===== src/rtl/proc_pkg.sv =====
// Shared types for the parametrised processor control FSM.
// Holds the opcode, state and ALU-function encodings plus a small helper
// that maps an ALU opcode onto the ALU function select.
package proc_pkg;

  // Instruction opcodes carried in the top three bits of the instruction.
  // 3'b110 and 3'b111 are undefined and reported as illegal.
  typedef enum logic [2:0] {
    OP_MV   = 3'b000,
    OP_MVI  = 3'b001,
    OP_ADD  = 3'b010,
    OP_SUB  = 3'b011,
    OP_AND  = 3'b100,
    OP_MVNZ = 3'b101
  } opcode_t;

  typedef enum logic [2:0] {
    S_IDLE,
    S_T0,
    S_T1,
    S_T2,
    S_T3
  } state_t;

  // ALU function select presented to the datapath.
  typedef enum logic [1:0] {
    ALU_ADD = 2'b00,
    ALU_SUB = 2'b01,
    ALU_AND = 2'b10
  } alu_op_t;

  function automatic alu_op_t alu_decode(input opcode_t op);
    case (op)
      OP_SUB:  return ALU_SUB;
      OP_AND:  return ALU_AND;
      default: return ALU_ADD;
    endcase
  endfunction

endpackage


===== src/rtl/proc_controller_n_onehot_dec.sv =====
// Binary-to-one-hot register select decoder.
// Ports:
//   sel    : register index, $clog2(NREG) bits
//   en     : when low the output is all zeros
//   onehot : NREG-bit vector with at most bit [sel] set
module onehot_dec #(
  parameter int NREG = 8
) (
  input  logic [$clog2(NREG)-1:0] sel,
  input  logic                    en,
  output logic [NREG-1:0]         onehot
);

  localparam int RS_W = $clog2(NREG);

  always_comb begin
    for (int i = 0; i < NREG; i++) begin
      onehot[i] = en && (sel == RS_W'(i));
    end
  end

endmodule


===== src/rtl/proc_controller_n.sv =====
// Control FSM for the simple bus-based processor datapath.
// Latches an instruction {opcode, XXX, YYY} from DIN, then sequences the
// register-bus enables, A/G loads, DIN drive and done over T1..T3.
// Ports:
//   clk, resetn     : rising-edge clock, asynchronous active-low reset
//   run             : start request, honoured only in IDLE
//   din             : DIN bus; instruction sampled in T0
//   g_zero          : datapath reports G == 0 (used by MVNZ)
//   r_out / r_in    : one-hot register drive / load enables
//   din_out, a_in, g_in, g_out, alu_op : datapath controls
//   done, illegal   : one-cycle retire / undefined-opcode pulses
//   busy            : FSM not in IDLE
//   instr_cnt       : retired-instruction counter (wraps)
module proc_controller_n
  import proc_pkg::*;
#(
  parameter int NREG  = 8,
  parameter int DW    = 16,
  parameter int CNT_W = 16
) (
  input  logic             clk,
  input  logic             resetn,
  input  logic             run,
  input  logic [DW-1:0]    din,
  input  logic             g_zero,
  output logic [NREG-1:0]  r_out,
  output logic [NREG-1:0]  r_in,
  output logic             din_out,
  output logic             a_in,
  output logic             g_in,
  output logic             g_out,
  output logic [1:0]       alu_op,
  output logic             done,
  output logic             illegal,
  output logic             busy,
  output logic [CNT_W-1:0] instr_cnt
);

  localparam int RS_W = $clog2(NREG);
  localparam int IR_W = 3 + 2 * RS_W;

  state_t               state_q, state_d;
  logic [IR_W-1:0]      ir_q, ir_d;
  logic [CNT_W-1:0]     cnt_q, cnt_d;

  opcode_t              op;
  logic [RS_W-1:0]      xxx, yyy;
  logic                 r_out_en, r_in_en;
  logic [RS_W-1:0]      r_out_sel, r_in_sel;
  alu_op_t              alu_op_e;

  assign op  = opcode_t'(ir_q[IR_W-1 -: 3]);
  assign xxx = ir_q[2*RS_W-1 -: RS_W];
  assign yyy = ir_q[RS_W-1:0];

  // Only the low IR_W bits of DIN form the instruction; upper bits are data.
  if (DW > IR_W) begin : g_din_hi
    logic unused_din_hi;
    assign unused_din_hi = ^din[DW-1:IR_W];
  end

  // NOTE: every signal gets a default before the case, so no path leaves a
  // value unassigned and no latch is inferred.
  always_comb begin
    state_d   = state_q;
    r_out_en  = 1'b0;
    r_out_sel = yyy;
    r_in_en   = 1'b0;
    r_in_sel  = xxx;
    din_out   = 1'b0;
    a_in      = 1'b0;
    g_in      = 1'b0;
    g_out     = 1'b0;
    alu_op_e  = ALU_ADD;
    done      = 1'b0;
    illegal   = 1'b0;

    case (state_q)
      S_IDLE: if (run) state_d = S_T0;
      S_T0:   state_d = S_T1;
      S_T1: begin
        state_d = S_IDLE;
        case (op)
          OP_MV: begin
            r_out_en = 1'b1;
            r_in_en  = 1'b1;
            done     = 1'b1;
          end
          OP_MVI: begin
            din_out = 1'b1;
            r_in_en = 1'b1;
            done    = 1'b1;
          end
          OP_ADD, OP_SUB, OP_AND: begin
            // First operand comes from XXX into A.
            r_out_en  = 1'b1;
            r_out_sel = xxx;
            a_in      = 1'b1;
            state_d   = S_T2;
          end
          OP_MVNZ: begin
            // Retires either way; the move only happens when G is non-zero.
            r_out_en = !g_zero;
            r_in_en  = !g_zero;
            done     = 1'b1;
          end
          default: begin
            illegal = 1'b1;
            done    = 1'b1;
          end
        endcase
      end
      S_T2: begin
        r_out_en = 1'b1;
        g_in     = 1'b1;
        alu_op_e = alu_decode(op);
        state_d  = S_T3;
      end
      S_T3: begin
        g_out   = 1'b1;
        r_in_en = 1'b1;
        done    = 1'b1;
        state_d = S_IDLE;
      end
      default: state_d = S_IDLE;
    endcase
  end

  always_comb begin
    ir_d  = (state_q == S_T0) ? din[IR_W-1:0] : ir_q;
    cnt_d = done ? cnt_q + CNT_W'(1) : cnt_q;
  end

  // NOTE: state registers use non-blocking assignments so every flop samples
  // the pre-edge value of its inputs regardless of process ordering.
  always_ff @(posedge clk or negedge resetn) begin
    if (!resetn) begin
      state_q <= S_IDLE;
      ir_q    <= '0;
      cnt_q   <= '0;
    end else begin
      state_q <= state_d;
      ir_q    <= ir_d;
      cnt_q   <= cnt_d;
    end
  end

  onehot_dec #(.NREG(NREG)) u_dec_out (
    .sel    (r_out_sel),
    .en     (r_out_en),
    .onehot (r_out)
  );

  onehot_dec #(.NREG(NREG)) u_dec_in (
    .sel    (r_in_sel),
    .en     (r_in_en),
    .onehot (r_in)
  );

  assign alu_op    = alu_op_e;
  assign busy      = (state_q != S_IDLE);
  assign instr_cnt = cnt_q;

endmodule


===== config.mk =====
export PLATFORM = ihp-sg13g2
export DESIGN_NAME = proc_controller_n
export DESIGN_NICKNAME = d
export VERILOG_FILES = /design/src/rtl/proc_pkg.sv /design/src/rtl/proc_controller_n_onehot_dec.sv /design/src/rtl/proc_controller_n.sv
export SDC_FILE = /design/constraint.sdc
export NUM_CORES = 1
export LEC_CHECK = 0
export BUFFER_PORTS_ARGS = -buffer_cell sg13g2_buf_1
export CORE_ASPECT_RATIO = 0.9
export CORE_MARGIN = 20
export CORE_UTILIZATION = 51
export DETAILED_ROUTE_END_ITERATION = 8
export GPL_TIMING_DRIVEN = 0
export HOLD_SLACK_MARGIN = 0.03
export PLACE_DENSITY_LB_ADDON = 0.3
export SKIP_LAST_GASP = 1
export SLEW_MARGIN = 30
export SYNTH_ARGS = -nofsm -noshare
export SYNTH_HDL_FRONTEND = slang
export SYNTH_SLANG_ARGS = --single-unit

===== constraint.sdc =====
create_clock -name clk -period 1.2 [get_ports clk]
set_input_delay 0.12 -clock clk [delete_from_list [all_inputs] [get_ports clk]]
set_output_delay 0.12 -clock clk [all_outputs]
set_load 0.02 [all_outputs]

Word level (Yosys, flattened, before mapping)

Index checks and enable logic that the tools add are counted.

Register bits after elaboration: 28

Add/subtract/negate cells: 1
Equal/unequal tests: 24
Mux-type cells: 21
Reduce and logical (&&, ||, !) cells: 26

Operator list:

| operator                                                         | number |
|---|---|
| 3-bit == test (second input constant)                            | 11 |
| 3-bit by 2-bit == test with 1-bit output (second input constant) | 8 |
| 16-bit by 1-bit adder with 16-bit output (second input constant) | 1 |
| 1-bit logical AND                                                | 16 |
| 3-bit by 1-bit == test with 1-bit output (second input constant) | 4 |
| 3-bit logical NOT                                                | 4 |
| 3-bit one-hot mux with 4 select lines                            | 1 |
| 1-bit one-hot mux with 2 select lines                            | 5 |
| 1-bit 2-to-1 mux                                                 | 9 |
| 3-bit 2-to-1 mux                                                 | 3 |
| 6-bit OR reduction                                               | 1 |
| 2-bit 2-to-1 mux                                                 | 2 |
| 2-bit one-hot mux with 2 select lines                            | 1 |
| 4-bit OR reduction                                               | 1 |
| 3-bit nonzero test                                               | 1 |
| 3-bit OR reduction                                               | 1 |
| 2-bit != test (second input constant)                            | 1 |
| 2-bit OR reduction                                               | 1 |
| 1-bit logical NOT                                                | 1 |

Depth between registers and ports, before layout

Gate-level depths: netlist (run 1).

Word-level depth: 6
Mapped depth: 8
Depth with buffers taken out: 5

By module

Synthesis (run 1) repeated with hierarchy kept, for this count alone.

Cell total of the unflattened synthesis: 156
Area total of the unflattened synthesis: 2737.9 µm²

By module, submodules not included:

| module            | times used | cells an instance | area an instance (µm²) | seq. area each (µm²) |
|---|---|---|---|---|
| proc_controller_n | 1          | 130               | 2498.4                 | 1371.7 |
| onehot_dec        | 2          | 13                | 119.8                  | 0.0 |

Worst setup path after synthesis (run 1)

No wires, ideal clock.

Kind: reg2reg
Start point: register cnt_q[0], in the netlist instr_cnt[0]
End point: register cnt_q[14], in the netlist instr_cnt[14]
Library setup time: 0.125 ns
Data arrival time: 0.974 ns
Data required time: 1.075 ns
Setup slack: 0.101 ns
Stages on the path, launching flop included: 7
Path buffers: 1
Clock period less this slack: 1.099 ns
Path through: dfrbpq_1 -> and2_1 -> buf_4 -> and3_2 -> and3_1 -> nand4_1 -> xnor2_1

Cells in the longest elaborated chain, start to end: 1

RTL lines:

| element                                  | RTL line                 | RTL |
|---|---|---|
| start: declaration                       | proc_controller_n.sv:44  | `logic [CNT_W-1:0] cnt_q, cnt_d;` |
| start signal: assignment                 | proc_controller_n.sv:144 | `cnt_q <= cnt_d;` |
| 16-bit by 1-bit adder with 16-bit output | proc_controller_n.sv:131 | `cnt_d = done ? cnt_q + CNT_W'(1) : cnt_q;` |

Every way passes these cells.
A chain may end at the register's enable or synchronous reset.

Worst setup path after layout (run 1)

Start point: register ir_q[7]
End point: output port r_out[4]

Cells in the longest elaborated chain, start to end: 6
Elaborated cells on any way between the ends: 13

RTL lines:

| element                                                                          | RTL line                           | RTL |
|---|---|---|
| start: declaration                                                               | proc_controller_n.sv:43            | `logic [IR_W-1:0] ir_q, ir_d;` |
| start signal: assignment                                                         | proc_controller_n.sv:143           | `ir_q <= ir_d;` |
| 3-bit == test / 3-bit by 2-bit == test with 1-bit output (equally long branches) | proc_controller_n.sv:83            | `case (op)` |
| 3-bit OR reduction                                                               | proc_controller_n.sv:83            |  |
| 3-bit 2-to-1 mux                                                                 | proc_controller_n.sv:83            |  |
| 3-bit 2-to-1 mux                                                                 | proc_controller_n.sv:78            | `case (state_q)` |
| 3-bit == test                                                                    | proc_controller_n_onehot_dec.sv:18 | `onehot[i] = en && (sel == RS_W'(i));` |
| 1-bit logical AND (*)                                                            | proc_controller_n_onehot_dec.sv:18 |  |
| end: declaration                                                                 | proc_controller_n.sv:26            | `output logic [NREG-1:0] r_out,` |

Mark *: on every way between the ends. The rest lies on a longest branch, timed or not.

==> reports/metrics.yaml, run 1 <==
clock_tree:
  clockBufferDepth: 2
  cts_tree: "built"
  clk-insertion-delay-late_ns: 0.19
  cts_max_level: 2
  cts-root-buf: "sg13g2_buf_4"
  cts_made_buffers: 5
  clk_transition_reported_paths_ns: 0.05
  cts_num_sinks: 28
  cts_hold_buf: 0
synth:
  leading_post_synthesis_cells_by_cell_area: "sg13g2_dfrbpq_1, sg13g2_xnor2_1, sg13g2_mux2_1"
  synth_compound_area_share_pct: 3.46
  synthesis.instances: 162
  yosys.area_share.xor_xnor_pct: 8.21
  number_of_nets_produced_by_synthesis: 182
  synth-simple-area-share_pct: 26.7
  synthDominantCellAreaShare_pct: 48.5
  synthesis.area_um2: 2830
  sequential_share_of_the_synthesized_area_pct: 48.5
  synth.largest_area_cell: "sg13g2_dfrbpq_1"
  syn_area_per_cell_um2: 17.5
  synth.mux.area_fraction_pct: 8.40
  ys_warn_count: 1
  synth_comb_area_leader: "simple AND/OR/NAND/NOR gates"
  synth.ff_latch_count: 28
  ys_types: 31
sta:
  finalHoldViolations: 0
  final_critical_path_setup_slack_ns: -0.143
  max-slew-margin-rel_pct: 90.3
  clock_skews_ns: 0.00228
  fanout_violations: 0
  unrepaired_setup_endpoints_after_global_routing: "yes"
  setup_violations: 14
  finalCritPeriodShare_pct: 112
  clock.fmax_mhz: 744
  tightest_slew_ns: 0.244
  finalSetupTns_ns: -0.801
  fin_max_slew_vios: 0
  shortest_period_the_worst_path_allows_ns: 1.34
die:
  placeableCoreArea_um2: 5030
  start_util_pct: 56.3
  fp.dieH_um: 111
  std_cell_rows: 17
  tapcell.inserted: 0
  fp.dieW_um: 119
  pin_count: 61
  design.die.area_um2: 13100
placement:
  gpl.final_weighted_congestion: 0.529
  dp_hpwl_um: 4810
  placed_cells_incl_taps: 225
  buffer_ports.inserted: 53
drt:
  wl_per_cell_um: 26.5
  initialDrtViolationCount: 107
  route.detailed.vias_per_inst: 5.84
  drc: 0
  antenna_violating_nets_post_route: 0
  drt_pass1_iterations: 4
  detail_route.wirelength_um: 6920
  vias: 1525
cells_and_area:
  area_growth_syn_to_layout_pct: 39.7
  layoutNonFillerInstCount: 261
  ff_latch_area_um2: 1380
  layout.filler_cells: 189
  antenna_cells: 0
  layout.nets: 283
  area_of_combinational_cells_with_multiple_inputs_um2: 1410
  fraction_of_final_layout_cells_sized_beyond_drive_strength_1_pct: 29.1
setup_path:
  timing.critical_path.slowest_cell_delay_ns: 0.21
  critical_path.slowest_cell: "sg13g2_dfrbpq_2"
  endpoint_kind: "primary output"
  cp_cell_sequence: "buf_1 -> inv_1 -> a21o_1 -> nand2_2 -> mux2_1 -> nor2_1 -> buf_2"
  path_class: "reg -> out"
  critical_path_arrival_ns: 1.22
  critical_path_peak_fanout: 6
  worstSetupStartpointType: "register"
  crit_required_ns: 1.08
grt:
  via_count_of_the_first_global_routing_pass: 1450
  antenna_found_initial: 0
  globalRoute.totalOverflow: 0
  global_route_wire_length_before_repair_um: 9720
  global_route.usage.total_pct: 6.63
  grt_max_degree: 9
power:
  power.total_w: 0.00401
  peak_supply_drop_uv: 5450
  power-per-cell-area_nw_per_um2: 1020
  total_leakage_power_nw: 103
flow_run:
  drv.max_cap_violation_count: 0
status:
  status: "finished with violations"
  failed_checks: "setup timing"
min_path:
  min_path_type: "in -> reg"
==> cell type report <==
class | count | area share (%)
timing repair buffer | 95 | 24.2
buffer | 6 | 2.34
inverter | 6 | 0.872
multi-input combinational | 121 | 35.7
clock buffer | 5 | 1.84
sequential | 28 | 35.0
==> critical path, delay by kind of cell, from the launching register on <==
family / cells / cell delay (ns)
AOI/OAI and AO/OA: 1 / 0.13
buffers and inverters: 3 / 0.27
DFF: 1 / 0.21
muxes: 1 / 0.18
and+or+nand+nor: 2 / 0.24
==> where the power goes <==
part | switching, W | total, W | internal, W
Combinational | 0.000864 | 0.00183 | 0.000967
Clock | 0.000187 | 0.000341 | 0.000154
Sequential | 0.000181 | 0.00184 | 0.00166
Total | 0.00123 | 0.00401 | 0.00278
==> worst paths after layout <==
kind	startpoint	endpoint	slack, ns	cells after the start
min reg2reg	instr_cnt[15]$_DFFE_PN0P_	instr_cnt[15]$_DFFE_PN0P_	0.29	1
max reg2reg	ir_q[7]$_DFFE_PN0P_	instr_cnt[9]$_DFFE_PN0P_	-0.03	9
min	run	state_q[0]$_DFFE_PN0P_	0.11	3
max	ir_q[7]$_DFFE_PN0P_	r_out[4]	-0.14	7
min in group asynchronous	resetn	state_q[1]$_DFFE_PN0P_	0.33	2
max in group asynchronous	resetn	instr_cnt[1]$_DFFE_PN0P_	0.55	3
==> Yosys cell counts, drive strengths merged <==
master and instances:
dfrbpq 28, nor2 21, xnor2 15, mux2 13
nand4 11, and2 10, nand2b 9, and3 7
buf 7, nand2 7, inv 6, nand3 5
o21ai 5, or2 5, nor2b 3, nor3 3
a21oi 2, a22oi 2, a21o 1, or3 1
xor2 1
==> repair_timing <==
action / in CTS / in global routing
pin swaps: 13 / 25
gates cloned: 0 / 0
gates resized for setup: 41 / 42
setup buffers: 12 / 23
setup endpoints to repair: 34 / 34
endpoints found under the hold margin: 0 / 0
==> routing by layer <==
metal	track usage (%)	wire [µm]
Metal2	17.8	4050
Metal3	9.78	2790
Metal4	0	82
Metal5	0	0
==> placed cells by master (no fill, tap or decap), drive strengths merged <==
cell type,synthesis,final
dfrbpq,28,28
or3,1,1
nor2,21,21
nand2b,9,9
a21oi,2,2
nand4,11,11
or2,5,5
nor3,3,3
mux2,13,13
xor2,1,1
xnor2,15,15
and3,7,7
a21o,1,1
o21ai,5,5
nor2b,3,3
a22oi,2,2
buf,7,106
nand3,5,5
inv,6,6
nand2,7,7
and2,10,10
==> logic make-up after synthesis <==
group,count (synthesis)
compound gates,10
xor+xnor,16
buf+inv,13
flops,28
mux,13
simple gates,82
==> metrics by stage <==
step	hold slack, ns	cell area, µm²	worst slack [ns]	util (%)
detailed placement	0.279	3290	-0.288	65.4
global placement	0.274	3210	-0.00695	63.9
global route	0.103	3950	-0.220	78.6
finish	0.108	3950	-0.143	78.6
CTS	0.104	3580	-0.111	71.2
floorplan	0.217	2830	0.101	-
==> registers in the layout, indices dropped and copies added (netlist names) <==
signal     flops
instr_cnt     16
ir_q           9
state_q        3
(Power assumes the default switching activity.)
==> inputs of run 2 (changes only) <==
- CORE_UTILIZATION: 51 -> 37
==> reports/metrics.yaml, run 2 (synthesis gave the netlist of run 1 again) <==
power:
  netSwitchingFraction_pct: 30.1  # was 30.7%
  power.total_w: 0.00383  # was 0.00401 W
  power-per-cell-area_nw_per_um2: 1020  # about the same
  comb_power_share_pct: 43.2  # was 45.6%
  clock_power_share_pct: 8.9  # was 8.5%
  peak_supply_drop_uv: 9100  # was 5450 µV
  total_leakage_power_nw: 243  # was 103 nW
  internal_power_w: 0.00268  # was 0.00278 W
  net_switching_power_w: 0.00115  # was 0.00123 W
  power_frac_seq_pct: 47.9  # was 45.9%
die:
  tapcell.inserted: 0  # unchanged
  placeableCoreArea_um2: 7280  # was 5030 µm²
  design.die.area_um2: 16200  # was 13100 µm²
  fp.dieW_um: 132  # was 119 µm
  fp.dieH_um: 123  # was 111 µm
  pin_count: 61  # unchanged
  start_util_pct: 38.9  # was 56.3%
  std_cell_rows: 21  # was 17
status:
  status: "finished with violations"  # unchanged
  failed_checks: "setup timing"  # unchanged
cells_and_area:
  area_growth_syn_to_layout_pct: 33.4  # was 39.7%
  highest_count_cells_in_the_layout_ignoring_fill_and_taps: "sg13g2_buf_1, sg13g2_dfrbpq_1, sg13g2_buf_2, sg13g2_xnor2_1"  # was sg13g2_buf_1, sg13g2_dfrbpq_1, sg13g2_nor2_2, sg13g2_xnor2_1, sg13g2_buf_8
  fin_area_um2: 3770  # was 3950 µm²
  layout.filler_cells: 425  # was 189
  layout.nets: 271  # was 283
  antenna_cells: 0  # unchanged
  final_common_cell: "sg13g2_buf_1"  # unchanged
  layoutNonFillerInstCount: 249  # was 261
  fraction_of_final_layout_cells_sized_beyond_drive_strength_1_pct: 27.3  # was 29.1%
  max_reg_flops: 16  # unchanged
placement:
  placedInstanceArea_um2: 3290  # unchanged
  dp_hpwl_um: 4640  # was 4810 µm
  buffer_ports.inserted: 53  # unchanged
  placed_cells_incl_taps: 225  # unchanged
  gpl.final_weighted_congestion: 0.499  # was 0.529
setup_path:
  critical_path_arrival_ns: 1.17  # was 1.22 ns
  path_class: "reg -> out"  # unchanged
  timing.critical_path.slowest_cell_delay_ns: 0.21  # about the same
  endpoint_kind: "primary output"  # unchanged
  cp_cell_sequence: "nor2b_2 -> a21o_1 -> nand2_2 -> mux2_1 -> nor2_2 -> buf_8"  # was buf_1 -> inv_1 -> a21o_1 -> nand2_2 -> mux2_1 -> nor2_1 -> buf_2
  crit_required_ns: 1.08  # about the same
  worstSetupStartpointType: "register"  # unchanged
  critical_path_peak_fanout: 6  # unchanged
  critical_path.slowest_cell: "sg13g2_dfrbpq_2"  # unchanged
drt:
  drc: 0  # unchanged
  initialDrtViolationCount: 60  # was 107
  detail_route.wirelength_um: 6270  # was 6920 µm
  drt_pass1_iterations: 4  # unchanged
  wl_per_cell_um: 25.2  # was 26.5 µm
  antenna_violating_nets_post_route: 0  # unchanged
  vias: 1361  # was 1525
  route.detailed.vias_per_inst: 5.47  # was 5.84
sta:
  clock.fmax_mhz: 777  # was 744 MHz
  fin_max_slew_vios: 0  # unchanged
  tightest_slew_ns: 0.251  # was 0.244 ns
  unrepaired_setup_endpoints_after_global_routing: "yes"  # unchanged
  max-slew-margin-rel_pct: 90.0  # was 90.3%
  setup_violations: 11  # was 14
  finalSetupTns_ns: -0.569  # was -0.801 ns
  finalCritPeriodShare_pct: 107  # was 112%
  final.hold.worst_slack_ns: 0.109  # was 0.108 ns
  fanout_violations: 0  # unchanged
  final_critical_path_setup_slack_ns: -0.0867  # was -0.143 ns
  clock_skews_ns: 0.00300  # was 0.00228 ns
  shortest_period_the_worst_path_allows_ns: 1.29  # was 1.34 ns
  finalHoldViolations: 0  # unchanged
grt:
  global_route.usage.total_pct: 5.24  # was 6.63%
  grt_max_degree: 9  # unchanged
  antenna_found_initial: 0  # unchanged
  via_count_of_the_first_global_routing_pass: 1450  # unchanged
  globalRoute.totalOverflow: 0  # unchanged
  global_route_wire_length_before_repair_um: 9470  # was 9720 µm
clock_tree:
  cts_tree: "built"  # unchanged
  clk-insertion-delay-late_ns: 0.19  # about the same
  cts_hold_buf: 0  # unchanged
  cts_num_sinks: 28  # unchanged
  clk_transition_reported_paths_ns: 0.05  # about the same
  clockBufferDepth: 2  # unchanged
  cts_max_level: 2  # unchanged
  cts-root-buf: "sg13g2_buf_4"  # unchanged
  cts_made_buffers: 5  # unchanged
flow_run:
  drv.max_cap_violation_count: 0  # unchanged
min_path:
  min_path_type: "in -> reg"  # unchanged
==> run 2: worst paths after layout <==
check | from | endpoint | slack [ns] | cells past startpoint
setup reg to reg | ir_q[8]$_DFFE_PN0P_ | instr_cnt[4]$_DFFE_PN0P_ | 0.01 | 9
setup / recovery | ir_q[8]$_DFFE_PN0P_ | r_out[0] | -0.09 | 6
hold / removal | din[8] | ir_q[8]$_DFFE_PN0P_ | 0.11 | 2
min in group asynchronous | resetn | state_q[2]$_DFFE_PN0P_ | 0.36 | 2
max in group asynchronous | resetn | instr_cnt[13]$_DFFE_PN0P_ | 0.28 | 4
hold reg to reg | instr_cnt[15]$_DFFE_PN0P_ | instr_cnt[15]$_DFFE_PN0P_ | 0.28 | 1
==> run 2: what timing repair did <==
item / in CTS / in global routing
resized for setup: 38 / 29
setup buffers: 14 / 7
pin swaps: 8 / 14
setup endpoints to repair: 34 / 34
==> run 2: area by class of cell <==
class / count / area (µm²) / area share, %
Sequential cell: 28 / 1390 / 36.7
Timing Repair Buffer: 83 / 813 / 21.5
Buffer: 6 / 78.0 / 2.07
Inverter: 6 / 32.7 / 0.866
Multi-Input combinational cell: 121 / 1390 / 36.8
Clock buffer: 5 / 72.6 / 1.92
==> run 2: worst max-delay path: cells and delay by family, from the launching register on <==
| family | cells | cell delay (ns) |
|---|---|---|
| flip-flops | 1 | 0.21 |
| buffers and inverters | 1 | 0.10 |
| AND/OR/NAND/NOR | 3 | 0.34 |
| AO/OA/AOI/OAI | 1 | 0.14 |
| multiplexers | 1 | 0.18 |
==> run 2: power by group through the flow <==
stage / logic (W) / clock network [W] / registers, W
detailed placement: 0.00127 / 0 / 0.00184
finish: 0.00166 / 0.000340 / 0.00184
CTS: 0.00148 / 0.000353 / 0.00182
global route: 0.00179 / 0.000386 / 0.00187
global placement: 0.00123 / 0 / 0.00183
floorplan: 0.000910 / 0 / 0.00183
==> run 2: per-layer routing <==
layer   routed length [µm]  up-vias  part of all wire [%]  global-route usage (%)
Metal2                3570      589                    57                    13.7
Metal3                2600       27                    41                    7.96
Metal5                   0        -                     0                       0
Metal4                  99        0                   1.6                       0
Metal1                   -      745                     -                       -
==> run 2: stage by stage <==
| stage | setup WS (ns) | util [%] |
|---|---|---|
| 2_1_floorplan | 0.101 | - |
| 3_3_place_gp | -0.00795 | 44.2 |
| 3_5_place_dp | -0.288 | 45.2 |
| 4_1_cts | -0.0874 | 49.0 |
| 5_1_grt | -0.174 | 51.8 |
| 6_report | -0.0867 | 51.8 |
==> inputs of run 3 (changes only) <==
- clock period: 1.2 -> 1.35 ns (I/O delays scaled with it)
==> reports/metrics.yaml, run 3 (synthesis gave the netlist of run 1 again) <==
status:
  status: "finished clean"  # was finished with violations
clock_tree:
  clk_transition_reported_paths_ns: 0.05  # about the same
  clk-insertion-delay-late_ns: 0.19  # about the same
  clockBufferDepth: 2  # unchanged
  cts_tree: "built"  # unchanged
  cts_made_buffers: 5  # unchanged
  cts_max_level: 2  # unchanged
  cts_hold_buf: 0  # unchanged
  cts_num_sinks: 28  # unchanged
  cts-root-buf: "sg13g2_buf_4"  # unchanged
drt:
  route.detailed.vias_per_inst: 5.47  # about the same
  vias: 1328  # was 1361
  metal2_length_um: 3280  # was 3570 µm
  wl_per_cell_um: 24.1  # was 25.2 µm
  initialDrtViolationCount: 53  # was 60
  detail_route.wirelength_um: 5860  # was 6270 µm
  metal3RoutedLength_um: 2530  # was 2600 µm
  drc: 0  # unchanged
  drt_pass1_iterations: 4  # unchanged
  antenna_violating_nets_post_route: 0  # unchanged
  routed-wl-metal4_um: 60  # was 99 µm
setup_path:
  reg2reg_depth: 7  # was 9
  critical_path_peak_fanout: 7  # was 6
  worstSetupStartpointType: "register"  # unchanged
  endpoint_kind: "primary output"  # unchanged
  path_class: "reg -> out"  # unchanged
  critical_path_arrival_ns: 1.19  # was 1.17 ns
  crit_required_ns: 1.22  # was 1.08 ns
sta:
  max-slew-margin-rel_pct: 90.2  # was 90.0%
  clock.fmax_mhz: 754
  fanout_violations: 0  # unchanged
  tightest_slew_ns: 0.244  # was 0.251 ns
  final.hold.worst_slack_ns: 0.123  # was 0.109 ns
  unrepaired_setup_endpoints_after_global_routing: "yes"  # unchanged
  clock_skews_ns: 0.00422  # was 0.00300 ns
  finalHoldViolations: 0  # unchanged
  fin_max_slew_vios: 0  # unchanged
  setup_violations: 0  # was 11
  finalCritPeriodShare_pct: 98.2
  shortest_period_the_worst_path_allows_ns: 1.33
  final_critical_path_setup_slack_ns: 0.0245  # was -0.0867 ns
flow_run:
  drv.max_cap_violation_count: 0  # unchanged
cells_and_area:
  highest_count_cells_in_the_layout_ignoring_fill_and_taps: "sg13g2_buf_1, sg13g2_dfrbpq_1, sg13g2_xnor2_1, sg13g2_mux2_1"  # was sg13g2_buf_1, sg13g2_dfrbpq_1, sg13g2_buf_2, sg13g2_xnor2_1
  ff_latch_area_um2: 1380  # was 1390 µm²
  layout.filler_cells: 436  # was 425
  layoutNonFillerInstCount: 243  # was 249
  max_reg_flops: 16  # unchanged
  layout.nets: 265  # was 271
  final_common_cell: "sg13g2_buf_1"  # unchanged
  area_growth_syn_to_layout_pct: 27.0  # was 33.4%
  area_of_combinational_cells_with_multiple_inputs_um2: 1370  # was 1390 µm²
  fraction_of_final_layout_cells_sized_beyond_drive_strength_1_pct: 18.5  # was 27.3%
  antenna_cells: 0  # unchanged
  utilization_pct: 49.4  # was 51.8%
power:
  total_leakage_power_nw: 250  # was 243 nW
  power-per-cell-area_nw_per_um2: 899  # was 1020 nW/µm²
  peak_supply_drop_uv: 6010  # was 9100 µV
  power.total_w: 0.00323  # was 0.00383 W
  clock_power_share_pct: 9.4  # was 8.9%
  internal_power_w: 0.00225  # was 0.00268 W
  netSwitchingFraction_pct: 30.2  # was 30.1%
  power_frac_seq_pct: 50.0  # was 47.9%
  comb_power_share_pct: 40.6  # was 43.2%
  net_switching_power_w: 0.000977  # was 0.00115 W
placement:
  buffer_ports.inserted: 53  # unchanged
  dp_slack_ns: -0.138  # was -0.288 ns
  placed_cells_incl_taps: 225  # unchanged
  gpl.final_weighted_congestion: 0.499  # unchanged
  dp_hpwl_um: 4640  # unchanged
grt:
  globalRoute.totalOverflow: 0  # unchanged
  antenna_found_initial: 0  # unchanged
  via_count_of_the_first_global_routing_pass: 1396  # was 1450
  global_route.usage.total_pct: 4.95  # was 5.24%
  grt_max_degree: 9  # unchanged
  global_route_wire_length_before_repair_um: 8980  # was 9470 µm
die:
  tapcell.inserted: 0  # unchanged
  std_cell_rows: 21  # unchanged
  pin_count: 61  # unchanged
  fp.dieW_um: 132  # unchanged
  fp.dieH_um: 123  # unchanged
  start_util_pct: 38.9  # unchanged
  design.die.area_um2: 16200  # unchanged
  placeableCoreArea_um2: 7280  # unchanged
min_path:
  min_path_type: "in -> reg"  # unchanged
  whs_path_depth: 2  # unchanged
run 3: cell types whose count changed in the layout (fill, tap and decap cells not counted), moves of 2 or more:
cell             change
sg13g2_buf_8         -3
sg13g2_buf_1         +8
sg13g2_dfrbpq_1      +5
sg13g2_nor2_2        -2
sg13g2_dfrbpq_2      -5
sg13g2_nor2_1        +2
sg13g2_buf_2         -9
run 3: area by class of cell:
type,instances,area share (%)
plain buffers,6,2.17
clock buffers,5,2.02
inverters,6,0.909
multi-input cells,121,38.2
flip-flops and latches,28,38.3
repair buffers,77,18.3
run 3: timing repair:
action,CTS,global route
setup buffers,4,10
pin swaps,1,7
endpoints found under the hold margin,0,0
gates cloned,0,0
resized for setup,19,16
endpoints found under the setup margin,18,20
run 3: final timing paths:
check | end | slack [ns] | startpoint
max | r_out[0] | 0.02 | ir_q[7]$_DFFE_PN0P_
max reg2reg | instr_cnt[14]$_DFFE_PN0P_ | 0.06 | instr_cnt[0]$_DFFE_PN0P_
min | ir_q[6]$_DFFE_PN0P_ | 0.12 | din[6]
min reg2reg | instr_cnt[15]$_DFFE_PN0P_ | 0.28 | instr_cnt[15]$_DFFE_PN0P_
min in group asynchronous | state_q[1]$_DFFE_PN0P_ | 0.37 | resetn
max in group asynchronous | instr_cnt[13]$_DFFE_PN0P_ | 0.42 | resetn
run 3: per-stage QoR:
step	TNS [ns]	instance area, µm²
finish	0	3590
global placement	0	3210
global route	-0.306	3590
CTS	0	3430
floorplan	0	2830
detailed placement	-0.979	3290
run 3: power groups by stage:
stage | Sequential [W] | Combinational, W | Clock [W]
after global routing | 0.00164 | 0.00142 | 0.000343
after detailed placement | 0.00163 | 0.00113 | 0
after global placement | 0.00162 | 0.00109 | 0
after floorplan | 0.00163 | 0.000809 | 0
final | 0.00161 | 0.00131 | 0.000305
after CTS | 0.00162 | 0.00118 | 0.000313
run 3: worst max-delay path, stage by stage, from the launching register on:
cell and delay [ns]:
sg13g2_dfrbpq_2 0.20, sg13g2_buf_8 0.08, sg13g2_nor2b_2 0.12, sg13g2_a21o_1 0.11, sg13g2_nand2_2 0.12, sg13g2_mux2_1 0.18
sg13g2_nor2_2 0.09, sg13g2_buf_8 0.10
run 3: routing by layer:
layer   global-route usage (%)  up-vias  part of all wire (%)
Metal1                       -      732                     -
Metal2                    12.7      581                    56
Metal3                    7.70       15                    43
Metal4                       0        0                   1.0
Metal5                       0        -                     0
